### src/rtl/pulse_width_meter.sv
// pulse_width_meter: measures arm-to-leading-edge delay and width of one pulse on pulse_in,
// holding the result under a valid/ack handshake. Define PULSE_METER_TIMEOUT_EN to abort long waits.
module pulse_width_meter #(
  parameter int   COUNTER_SIZE   = 16,
  parameter logic IDLE_LEVEL     = 1'b0,
  parameter int   SYNC_STAGES    = 2,
  parameter int   TIMEOUT_CYCLES = 1000
) (
  input  logic                    clk_in,
  input  logic                    rst_n,
  input  logic                    arm,
  input  logic                    pulse_in,
  input  logic                    meas_ack,
  output logic                    busy,
  output logic                    meas_valid,
  output logic [COUNTER_SIZE-1:0] delay_count,
  output logic [COUNTER_SIZE-1:0] width_count,
  output logic                    overflow,
  output logic                    timeout
);

  // state        | meaning
  // S_IDLE       | waiting for arm; last result still visible
  // S_WAIT_EDGE  | counting delay until synchronised idle->active transition
  // S_IN_PULSE   | counting width while the synchronised line stays active
  // S_DONE       | result frozen, meas_valid high until meas_ack
  typedef enum logic [1:0] {S_IDLE, S_WAIT_EDGE, S_IN_PULSE, S_DONE} state_t;

  localparam logic [COUNTER_SIZE-1:0] CNT_MAX = '1;
  localparam logic [COUNTER_SIZE-1:0] CNT_ONE = COUNTER_SIZE'(1);

  state_t                  state, state_nxt;
  logic [SYNC_STAGES-1:0]  sync_q;
  logic                    sync, sync_prev, sync_active, lead;
  logic [COUNTER_SIZE-1:0] delay_inc, width_inc, delay_nxt, width_nxt;
  logic                    overflow_nxt, timeout_nxt;
  logic                    delay_hit, width_hit;

  assign sync        = sync_q[SYNC_STAGES-1];
  assign sync_active = (sync != IDLE_LEVEL);
  assign lead        = sync_active && (sync_prev == IDLE_LEVEL);

  // Saturating increments: a counter at its maximum holds its value.
  assign delay_inc = (delay_count == CNT_MAX) ? delay_count : delay_count + CNT_ONE;
  assign width_inc = (width_count == CNT_MAX) ? width_count : width_count + CNT_ONE;

`ifdef PULSE_METER_TIMEOUT_EN
  localparam logic [COUNTER_SIZE-1:0] TIMEOUT_VAL = COUNTER_SIZE'(TIMEOUT_CYCLES);
  assign delay_hit = (delay_inc == TIMEOUT_VAL);
  assign width_hit = (width_inc == TIMEOUT_VAL);
`else
  assign delay_hit = 1'b0;
  assign width_hit = 1'b0;
`endif

  assign busy       = (state != S_IDLE);
  assign meas_valid = (state == S_DONE);

  always_ff @(posedge clk_in) begin
    if (!rst_n) begin
      sync_q      <= {SYNC_STAGES{IDLE_LEVEL}};
      sync_prev   <= IDLE_LEVEL;
      state       <= S_IDLE;
      delay_count <= '0;
      width_count <= '0;
      overflow    <= 1'b0;
      timeout     <= 1'b0;
    end else begin
      sync_q      <= {sync_q[SYNC_STAGES-2:0], pulse_in};
      sync_prev   <= sync;
      state       <= state_nxt;
      delay_count <= delay_nxt;
      width_count <= width_nxt;
      overflow    <= overflow_nxt;
      timeout     <= timeout_nxt;
    end
  end

  always_comb begin
    state_nxt    = state;
    delay_nxt    = delay_count;
    width_nxt    = width_count;
    overflow_nxt = overflow;
    timeout_nxt  = timeout;
    case (state)
      S_IDLE: begin
        // Results stay readable in IDLE and are only cleared when a new measurement starts.
        if (arm) begin
          state_nxt    = S_WAIT_EDGE;
          delay_nxt    = '0;
          width_nxt    = '0;
          overflow_nxt = 1'b0;
          timeout_nxt  = 1'b0;
        end
      end
      S_WAIT_EDGE: begin
        if (lead) begin
          state_nxt = S_IN_PULSE;
          width_nxt = CNT_ONE;
        end else begin
          delay_nxt = delay_inc;
          if (delay_count == CNT_MAX) overflow_nxt = 1'b1;
          if (delay_hit) begin
            timeout_nxt = 1'b1;
            state_nxt   = S_DONE;
          end
        end
      end
      S_IN_PULSE: begin
        if (sync_active) begin
          width_nxt = width_inc;
          if (width_count == CNT_MAX) overflow_nxt = 1'b1;
          if (width_hit) begin
            timeout_nxt = 1'b1;
            state_nxt   = S_DONE;
          end
        end else begin
          state_nxt = S_DONE;
        end
      end
      S_DONE: begin
        if (meas_ack) state_nxt = S_IDLE;
      end
      default: state_nxt = S_IDLE;
    endcase
  end

endmodule

### config.mk
export PLATFORM = asap7
export DESIGN_NAME = pulse_width_meter
export DESIGN_NICKNAME = d
export VERILOG_FILES = /design/src/rtl/pulse_width_meter.sv
export SDC_FILE = /design/constraint.sdc
export NUM_CORES = 1
export LEC_CHECK = 0
export BUFFER_PORTS_ARGS = -buffer_cell BUFx2_ASAP7_75t_R
export CORE_MARGIN = 1
export CORE_UTILIZATION = 52
export CORNER = TC
export CTS_BUF_LIST = BUFx8_ASAP7_75t_R BUFx16f_ASAP7_75t_R
export CTS_CLUSTER_DIAMETER = 30
export CTS_CLUSTER_SIZE = 28
export DETAILED_ROUTE_END_ITERATION = 16
export MAX_ROUTING_LAYER = M5
export PLACE_DENSITY = 0.78
export SYNTH_ARGS = -nofsm -noshare
export SYNTH_HDL_FRONTEND = slang
export SYNTH_SLANG_ARGS = --single-unit
### constraint.sdc
# times in ps, capacitances in fF
create_clock -name clk_in -period 307 [get_ports clk_in]
set_input_delay 61.4 -clock clk_in [delete_from_list [all_inputs] [get_ports clk_in]]
set_output_delay 61.4 -clock clk_in [all_outputs]
set_load 10 [all_outputs]
==> flow_results.org, run 1 <==
** Timing
- Min cycle time layout :: approximately 300 ps
- For this run, the top clock speed supported by timing is 3340 MHz.
- In this run the tightest slew margin relative to its limit is 69.9%.
- The count of final hold-check violations was 0.
- Max-slew violation count :: 0
- For the pin with the worst max-slew slack, the measured transition is approximately 96 ps.
- Across all hold checks on the routed design, the worst slack comes to around 33 ps.
- Final count of negative-setup-slack endpoints :: 0
- Setup repair after global routing missed its margin :: no
- Fin crit share :: a little over nine tenths
- On the final layout, the worst clock skew is about 2.5 ps.

** Cells and area
- The repair_antennas step left the layout with diodes totalling 0.
- Post-synthesis to final-layout area growth :: 20.8%
- In the final layout, the multi-input gates occupy 18.9 µm².
- Final cell count without fillers :: between 300 and 400
- Final net count :: roughly 330
- Share of post-route cells with drive strength above 1 :: between 30% and 40%
- Commonest non-fill, non-tap cells in the layout :: 41 x INVx1, 39 x BUFx2, 38 x DFFHQNx1, 25 x BUFx3, 16 x AND3x1
- The filler cells instantiated in the layout total 346.
- The library cell used most frequently in the layout, excluding fill and tap cells, is INVx1.
- Summing all flip-flop and latch instances after layout gives 11.1 µm².
- With fillers left out, the area of the finished cells amounts to around 40 µm².

** Power and ir drop
- Post-layout total power :: roughly 310 µW
- Leakage power total :: ~0.037 µW
- Worst ir drop on vdd :: 0.00299 V
- Power density normalized to cell area :: between 7000 and 8000 nW/µm²

** Synth
- For this run, the number of Yosys warnings is 1.
- Sequential cell area fraction in the yosys report :: around a third
- Post-synthesis cell area :: 33.0 µm²
- Nets in the synthesized netlist :: 270
- Synthesized area divided by synthesized cell count :: 0.124 µm²
- Synthesis inferred 38 register bits.
- Synth unique cells :: 33
- Synthesis produced a netlist whose cell count is roughly 270.

** Route
- Post-Route WL :: between 600 and 700 µm
- Number of vias after detailed routing :: around 2,600
- Wire length on M4 :: 54 µm
- Wire length on M3 :: 302 µm
- Average wire per standard cell :: about 1.7 µm
- Uppermost signal routing layer after detailed routing :: M5
- The detail route stage leaves a number of antenna-violating nets equal to 0.
- In this run, the number of DRC markers left after iteration 0 of detailed routing was just under 80.
- For this run, design rule violations remaining after detail routing come to 0.
- Total routed wire length on the M2 layer :: ~260 µm
- The first detailed-routing pass took 4 iterations.
- Via/cell ratio :: around 6.7

** Global route
- The total overflow left after global routing is 0.
- Global routing used 10.4% of the available tracks across all layers.
- Entering global routing, the biggest net connects 26 pins.
- The first global-routing pass estimated between 1000 and 1500 µm of wire.
- The number of global-route vias before repair came to roughly 2,400.

** Clock tree
- Hold repair after CTS inserted 0 buffers.
- Clock H-tree levels :: 2
- Sink Count :: 38
- Post-CTS timing repair inserted 0 buffers for setup.
- Number of gates resized after cts :: 0
- Clock latency on the worst-skew pair, taken at its later pin, is around 48 ps.
- Cell at the root of the clock tree :: BUFx8
- After clock tree synthesis, the clock-pin slew on the worst setup and hold paths is roughly 15 ps.
- TritonCTS clock tree :: built
- In this run the deepest clock path goes through 2 buffers.
- Total clock buffers created by CTS :: 5

** Worst setup path
- Setup slack, reg-to-reg :: ~7.7 ps
- Required time at the endpoint of the critical path :: roughly 340 ps
- The worst register-to-register path begins at width_count[2].
- The number of cells on the worst reg-to-reg path is 6.
- The worst register-to-register path ends at width_count[11].
- Critical setup path kind :: flip-flop to flip-flop
- Critical path data arrival time :: 334 ps
- Of all nets on the critical path, the largest fanout is 5.
- Nature of the critical path endpoint :: flip-flop
- CP Launch Type :: flip-flop

** Placed design
- Placed cell area :: 38.8 µm²
- Routability-driven placement finished with a final weighted congestion of between 0.6 and 0.7.
- Placed cells :: ~380
- Count of port buffers added during placement :: 39
- Estimated wirelength of the detail-placed design :: just under 500 µm

** Min path
- The worst hold path begins at pulse_in.
- Path type of the worst min-delay path :: input pin to flip-flop
- Worst hold endpoint :: sync_q[0]
- Number of stages on the worst hold path :: 2

** Run
- Across the run, the number of max-cap violations was 0.

** Floorplanning
- Floorplan die area :: 99.2 µm²
- Die W :: about 10 µm
- Num ports :: between 40 and 50
- Height of the die :: 9.96 µm
- Site row count :: 29
- The region available for standard cell placement spans around 62 µm².
- For this configuration, the core starts out at a cell density of a little over half.

** Run status
- The run finished with clean final reports.
## cells in the mapped netlist (all sizes together)
library cell	instances	area (µm²)
AND2	13	1.20
AND3	16	1.40
AND4	4	0.408
AND5	2	0.233
AO21	10	0.875
AO22	1	0.131
AO221	2	0.292
AO31	6	1.40
AO32	7	0.816
AOI21	3	0.350
AOI211	4	0.700
AOI22	6	0.875
AOI221	1	0.204
BUF	14	1.14
DFFHQN	38	11.1
INV	41	1.79
NAND2	12	1.05
NAND3	2	0.321
NOR2	14	1.22
NOR3	2	0.321
OA21	10	1.02
OA211	6	0.700
OA221	1	0.233
OA31	2	0.437
OAI21	11	1.28
OR2	6	0.525
OR3	15	1.31
OR4	10	1.02
OR5	5	0.583
TIELO	1	0.0437
## flip-flops by register name, indices dropped and copies added (netlist names)
register	cells
delay_count	16
width_count	16
state	2
sync_q	2
overflow	1
sync_prev	1
## how the worst max path moves through the flow
| stage | end | cells after the start | slack, ps | start |
|---|---|---|---|---|
| floorplan | delay_count[0] | 6 | -4 | delay_count[5] |
| detailed placement | width_count[11] | 6 | 7 | width_count[2] |
| global route | width_count[11] | 6 | 0.2 | width_count[2] |
| CTS | width_count[11] | 6 | 9 | width_count[2] |
| global placement | width_count[11] | 6 | 10 | width_count[2] |
| finish | width_count[11] | 6 | 8 | width_count[2] |
## area by class of cell
type | instances | share of cell area, %
Multi-Input combinational cell | 171 | 47.5
Sequential cell | 38 | 27.8
Timing Repair Buffer | 66 | 13.4
Inverter | 41 | 4.50
Tap cell | 58 | 4.25
Clock buffer | 5 | 2.20
Clock inverter | 2 | 0.293
Tie cell | 1 | 0.110
## critical path, stage by stage, from the launching register on
cell and delay, ps:
DFFHQNx1 57, OR5x1 64, BUFx3 32, OR3x1 37, OR2x2 28, OR5x1 51, AOI22x1 17
## report_power, final
part | switching [µW] | total [µW] | internal [µW]
Clock | 49.5 | 107 | 57.1
Sequential | 2.10 | 152 | 150
Combinational | 32.3 | 51.7 | 19.4
Total | 83.9 | 310 | 226
## layer usage
layer | track usage, % | up-vias
M1 | - | 1055
M2 | 19.1 | 1342
M3 | 15.4 | 134
M4 | 1.97 | 30
M5 | 2.40 | 0
M6 | - | 0
M7 | - | -
## per-stage QoR
stage	utilization [%]	worst slack (ps)	TNS (ps)
3_5_place_dp	62.9	6.76	0
6_report	64.5	7.70	0
2_1_floorplan	-	-3.88	-6.56
4_1_cts	64.5	8.69	0
3_3_place_gp	62.9	10.5	0
5_1_grt	64.5	0.186	0
## cells by family (layout without fill, tap and decap cells)
logic type / after synthesis / after routing / share of synthesized area [%]
other: 1 / 1 / 0.133
AND/OR/NAND/NOR: 101 / 101 / 29.1
buffers and inverters: 55 / 114 / 8.89
AO/OA/AOI/OAI: 70 / 70 / 28.3
flip-flops: 38 / 38 / 33.6
Note: power is estimated with default switching activity, not from simulation.
==> inputs of run 2 (changes only) <==
Settings changed: CORE_ASPECT_RATIO set to 1.5.
==> flow_results.org, run 2 (synthesis results as in run 1) <==
** Run status
- The run finished with clean final reports.

** Route
- The M3 routed wirelength was 393 µm (+30%).
- Post-route ant nets :: 0 (unchanged)
- The routed length on M4 came to 38 µm (-30%).
- The wire length per cell came to 1.73 µm (+2.9%).
- Post-Route WL :: 684 µm (+6.4%)
- The average via count per standard cell was 6.63 (-1.1%).
- The total DRC errors in the routed layout is 0 (unchanged).
- Violation count after the first detailed-route iteration :: 28 (-64%)
- The via count of the routed design was 2,620 (+2.3%).
- Number of optimization iterations in the first detailed-route pass :: 2 (-2)
- The sum of routed wire segments on M2 was 226 µm (-14%).

** Power and ir drop
- Post-layout total power :: 314 µW (+1.3%)
- The power density over the cells was 7820 nW/µm² (+0.43%).
- The leakage power figure was 0.0373 µW (+0.14%).
- The highest ir drop seen on vdd was 0.00276 V (-7.8%).

** Timing
- Worst slew margin relative to its limit :: 71.4% (+1.5 points)
- Fin crit share :: 98.4% (+0.95 points)
- Setup repair after global routing left no endpoint under its margin.
- The achievable clock frequency was 3310 MHz (-0.97%).
- The number of pins with negative max-slew slack in the final report was 0 (unchanged).
- Post-Route Hold Slack :: 32.1 ps (-0.752 ps)
- The actual transition at the worst max-transition pin is 91.4 ps (-4.78 ps).
- The setup total negative slack was 0 ps (unchanged).
- The final setup violation count came to 0 (unchanged).
- The minimum clock period after layout was 302 ps (+2.92 ps).
- Clock tree skew after final layout :: 2.25 ps (-0.256 ps)
- The count of final hold-check violations was 0 (unchanged).

** Worst setup path
- The path depth of the worst reg2reg path was 5 (-1).
- The slack of the worst reg-to-reg path came to 5 ps (-3 ps).
- By startpoint and endpoint, the worst setup path is classified as flip-flop to flip-flop.
- The required time at the worst-slack endpoint is 351 ps (+9 ps).
- Capture instance of the worst register-to-register path :: width_count[2]
- Startpoint of the most critical register-to-register path :: width_count[3]
- The data arrival time at the worst-slack endpoint was 346 ps (+12 ps).
- The highest fanout seen on the critical path was 7 (+2).
- STA classifies the critical path endpoint as a flip-flop.
- The worst setup path is launched from a flip-flop.

** Cells and area
- Utilization of the core after routing :: 66.2% (+1.7 points)
- Final net count :: 329 (unchanged)
- Largest registers ranked by flip-flop count :: delay_count x16, width_count x16
- The share of post-route cells with drive strength above 1 came to 36.3% (+0.20 points).
- The final design instance area without fill is 40.2 µm² (+0.92%).
- Post-synthesis to final-layout area growth :: 21.9%
- The count of inserted antenna diode cells was 0 (unchanged).
- The library cells used most frequently in the layout, excluding fill and tap cells, are 41 x INVx1, 39 x BUFx2, 38 x DFFHQNx1, 26 x BUFx3, 16 x AND3x1.
- Leaving out fill and tap cells, the most frequent cell in the layout is INVx1.

** Clock tree
- The number of buffers added to fix hold violations after cts came to 0 (unchanged).
- Clock transition at the register clock pins on the worst setup and hold paths after CTS :: 16 ps (about the same)
- The sink count of the clock tree is 38 (unchanged).
- The number of buffers added by the clock tree synthesis step is 5 (unchanged).
- TritonCTS built the clock tree.
- The post-CTS setup buffer count was 0 (unchanged).
- In this run the clock root is driven by a BUFx8.
- The maximum clock insertion buffer count came to 2 (unchanged).
- Number of gates resized after cts :: 0 (unchanged)
- The level count of the clock H-tree was 2 (unchanged).
- The clock latency on the worst-skew pair came to 48 ps (about the same).

** Global route
- The global router's overall resource usage came to 11.4% (+1.0 points).
- The number of global-route vias before repair came to 2,543 (+6.8%).
- Overflow after GRT :: 0 (unchanged)
- Wire length of the first global-routing pass :: 1100 µm (+4.9%)
- Pin count of the biggest net entering global routing :: 21 (-19%)

** Floorplanning
- Floorplan die area :: 99.9 µm² (+0.67%)
- Core area :: 60.7 µm² (-1.6%)
- The height of the chip came to 11.8 µm (+18%).
- The I/O pin total came to 41 (unchanged).
- The number of cell rows came to 35 (+21%).
- Die W :: 8.50 µm (-15%)
- Initial standard-cell utilization of the core :: 54.3% (+0.88 points)

** Min path
- The path class of the tightest hold or removal check is input pin to flip-flop.
- The worst hold path terminates at sync_q[0].
- Worst Min Path Start :: pulse_in
- The number of stages on the worst hold path is 2 (unchanged).

** Placed design
- The placed cell area was 39.1 µm² (+0.75%).
- The post-detailed-placement half-perimeter wirelength is 547 µm (+11%).
- RePlAce Congestion :: 0.571 (-7.9%)
- The number of port buffers was 39 (unchanged).

** Run
- Max_cap viols :: 0 (unchanged)
==> run 2: cell types whose count changed in the layout (fill, tap and decap cells not counted) <==
cell    previous run  this run
BUFx6f             2         1
INVx3              0         1
BUFx3             25        26
==> run 2: where the power goes <==
group          internal [µW]  leakage [µW]  switching, µW
Combinational           18.7        0.0276           32.0
Clock                   58.4       0.00137           53.4
Sequential               150       0.00835           2.18
Total                    227        0.0373           87.6
==> run 2: layout make-up <==
type / count / area [µm²]
flip-flops and latches: 38 / 11.1
well taps: 70 / 2.04
clock buffers: 5 / 0.875
tie cells: 1 / 0.0437
multi-input cells: 171 / 18.9
clock inverters: 3 / 0.190
repair buffers: 66 / 5.26
fillers: 344 / 20.5
inverters: 41 / 1.79
==> run 2: layer usage <==
layer,part of all wire [%],track usage (%),vias to the layer above
M7,0,-,-
M6,0,-,0
M5,3.8,2.78,0
M4,5.6,2.32,28
M3,57,21.1,111
M2,33,15.6,1425
M1,-,-,1056
==> run 2: through the flow <==
| step | instances | setup WS, ps |
|---|---|---|
| after floorplan | 265 | -3.88 |
| after global placement | 387 | 11.3 |
| after detailed placement | 387 | 9.72 |
| after CTS | 395 | 6.69 |
| after global routing | 395 | 0.151 |
| final | 395 | 4.78 |
==> run 2: worst max-delay path by stage <==
stage | from | end | slack, ps | cells after the start
4_1_cts | width_count[3] | width_count[2] | 7 | 5
6_report | width_count[3] | width_count[2] | 5 | 5
5_1_grt | width_count[3] | width_count[2] | 0.2 | 5
2_1_floorplan | delay_count[5] | delay_count[0] | -4 | 6
3_3_place_gp | width_count[3] | width_count[3] | 11 | 5
3_5_place_dp | width_count[3] | width_count[3] | 10 | 5
==> run 2: critical path, cell delays in order (launching register included) <==
cell      delay (ps)
DFFHQNx1          58
OR5x1             73
OR3x1             43
OR5x1             75
AO31x2            30
AND3x1            16
==> inputs of run 3 (changes only) <==
Settings changed: CORE_UTILIZATION 52 to 61, PLACE_DENSITY 0.78 to 0.86.
Clock period 307 ps to 350 ps, I/O delays scaled along.
==> flow_results.org, run 3 (synthesis results as in run 1) <==
** Run status
- Status :: finished clean

** Clock tree
- TritonCTS built the clock tree.
- The post-CTS setup buffer count came to 0 (unchanged).
- Clock H-tree levels :: 2 (unchanged)
- The sink count of the clock tree was 38 (unchanged).
- The maximum clock insertion buffer count came to 2 (unchanged).
- Skew-Pair Late Insertion Delay :: 48 ps (about the same)
- The number of buffers added to fix hold violations after cts is 0 (unchanged).
- Total clock buffers created by CTS :: 5 (unchanged)
- The register clock-pin slew on the reported worst setup and hold paths is 17 ps (about the same).
- Number of gates resized after cts :: 0 (unchanged)
- CTS placed an instance of BUFx8 at the clock tree root.

** Worst setup path
- The kind of cell with the highest combined delay along the critical path is compound AO/OA/AOI/OAI gates.
- The critical path goes through OR5x1 > NOR3x1 > AOI221x1 > AO32x1 > OA21x2.
- The slowest stage of the critical path belongs to the cell OR5x1.
- The slack of the worst reg-to-reg path was 23 ps (+18 ps).
- Critical path data arrival time :: 372 ps (+26 ps)
- The setup path with the least slack is of type flip-flop to flip-flop.
- Critical path peak fanout :: 9 (+2)
- The buffers plus inverters on the worst setup path is 0 (unchanged).
- Nature of the critical path endpoint :: flip-flop
- Required time at the endpoint of the critical path :: 394 ps (+44 ps)
- Critical Path Max Stage Delay :: 79 ps (+4 ps)
- The worst setup path is launched from a flip-flop.

** Cells and area
- The area growth from synthesis to layout is 17.6%.
- The final net count is 313 (-4.9%).
- Largest registers ranked by flip-flop count :: delay_count x16, width_count x16
- In the layout the commonest cells are 41 x INVx1, 39 x BUFx2, 38 x DFFHQNx1, 16 x AND3x1, 15 x OR3x1.
- Number of antenna diodes :: 0 (unchanged)
- Utilization of the core after routing :: 73.2% (+7.0 points)
- Share of post-route cells with drive strength above 1 :: 33.0% (-3.3 points)
- The library cell used most frequently in the layout, excluding fill and tap cells, is INVx1.

** Timing
- Worst slew margin relative to its limit :: 67.9% (-3.5 points)
- The setup total negative slack came to 0 ps (unchanged).
- The final critical-path setup slack is 22.5 ps (+17.7 ps).
- The minimum clock period after layout was 327 ps (+25.3 ps).
- Fmax :: 3050 MHz (-7.7%)
- Clock tree skew after final layout :: 2.26 ps (+0.00878 ps)
- Count of endpoints failing hold in the final timing report :: 0 (unchanged)
- The final setup violation count came to 0 (unchanged).
- The final critical-path share of the clock period was 93.6% (-4.9 points).
- The actual transition at the worst max-transition pin is 103 ps (+11.3 ps).
- Setup repair after global routing left no endpoint under its margin.
- Max-slew violation count :: 0 (unchanged)
- Post-Route Hold Slack :: 39.8 ps (+7.67 ps)

** Route
- The total DRC errors in the routed layout came to 0 (unchanged).
- The average via count per standard cell is 6.81 (+2.6%).
- The via count of the routed design is 2,553 (-2.6%).
- Post-Route WL :: 665 µm (-2.8%)
- The wire length per cell is 1.77 µm (+2.4%).
- Post-route ant nets :: 0 (unchanged)
- The iteration count of the initial detailed-routing pass was 3 (+1).
- The number of DRC markers in iteration 0 came to 35 (+25%).

** Floorplanning
- Core area :: 52.9 µm² (-13%)
- Die W :: 8.00 µm (-5.9%)
- The I/O pin total was 41 (unchanged).
- Height of the die :: 11.0 µm (-6.4%)
- The die outline area was 88.0 µm² (-12%).
- Site row count :: 33 (-5.7%)
- Initial standard-cell utilization of the core :: 62.3% (+8.0 points)

** Placed design
- Count of port buffers added during placement :: 39 (unchanged)
- The setup slack at placement was 25.5 ps (+15.8 ps).
- The post-detailed-placement half-perimeter wirelength was 521 µm (-4.9%).
- The placer's final routability congestion estimate came to 0.573 (+0.40%).

** Global route
- Wire length of the first global-routing pass :: 1080 µm (-1.3%)
- Vias in the first global route :: 2,436 (-4.2%)
- Overflow after GRT :: 0 (unchanged)
- The largest net degree at the start of global routing came to 21 (unchanged).
- The global router's overall resource usage was 12.3% (+0.86 points).

** Power and ir drop
- Leakage power total :: 0.0344 µW (-7.8%)
- The highest ir drop seen on vdd was 0.00213 V (-23%).
- Power density normalized to cell area :: 7320 nW/µm² (-6.4%)

** Run
- Max_cap viols :: 0 (unchanged)

** Min path
- The worst hold path belongs to the class input pin to flip-flop.
-- run 3: metrics by stage --
step                power [µW]  instances  cell area (µm²)
floorplan                  174        265             33.0
global placement           179        367             37.6
detailed placement         180        367             37.6
CTS                        284        375             38.8
global route               289        375             38.8
finish                     284        375             38.8
-- run 3: routing by layer --
| metal | vias to the layer above | routed length [µm] | track usage, % |
|---|---|---|---|
| M1 | 1024 | - | - |
| M2 | 1381 | 224 | 17.4 |
| M3 | 122 | 380 | 22.5 |
| M4 | 26 | 37 | 1.80 |
| M5 | 0 | 23 | 3.50 |
| M6 | 0 | 0 | - |
| M7 | - | 0 | - |
-- run 3: cell type report --
class | count | area, µm²
Timing Repair Buffer | 50 | 3.81
Tap cell | 66 | 1.92
Fill cell | 286 | 14.2
Inverter | 41 | 1.79
Multi-Input combinational cell | 171 | 18.9
Sequential cell | 38 | 11.1
Tie cell | 1 | 0.0437
Clock inverter | 2 | 0.146
Clock buffer | 6 | 1.05
-- run 3: worst paths after layout --
kind,startpoint,endpoint,cells after the start
min reg2reg,sync_q[0],sync_q[1],1
max,width_count[1],width_count[10],5
min,pulse_in,sync_q[0],2
max reg2reg,width_count[1],width_count[10],5
-- run 3: report_power, final --
group	internal, µW	switching [µW]
registers	131	1.94
logic	14.7	27.9
clock network	60.5	47.3
total	206	77.2
-- run 3: worst register-to-register path, stage delays in order, from the launching register on --
cell and delay (ps):
DFFHQNx1 67, OR5x1 79, NOR3x1 47, AOI221x1 55, AO32x1 52, OA21x2 24
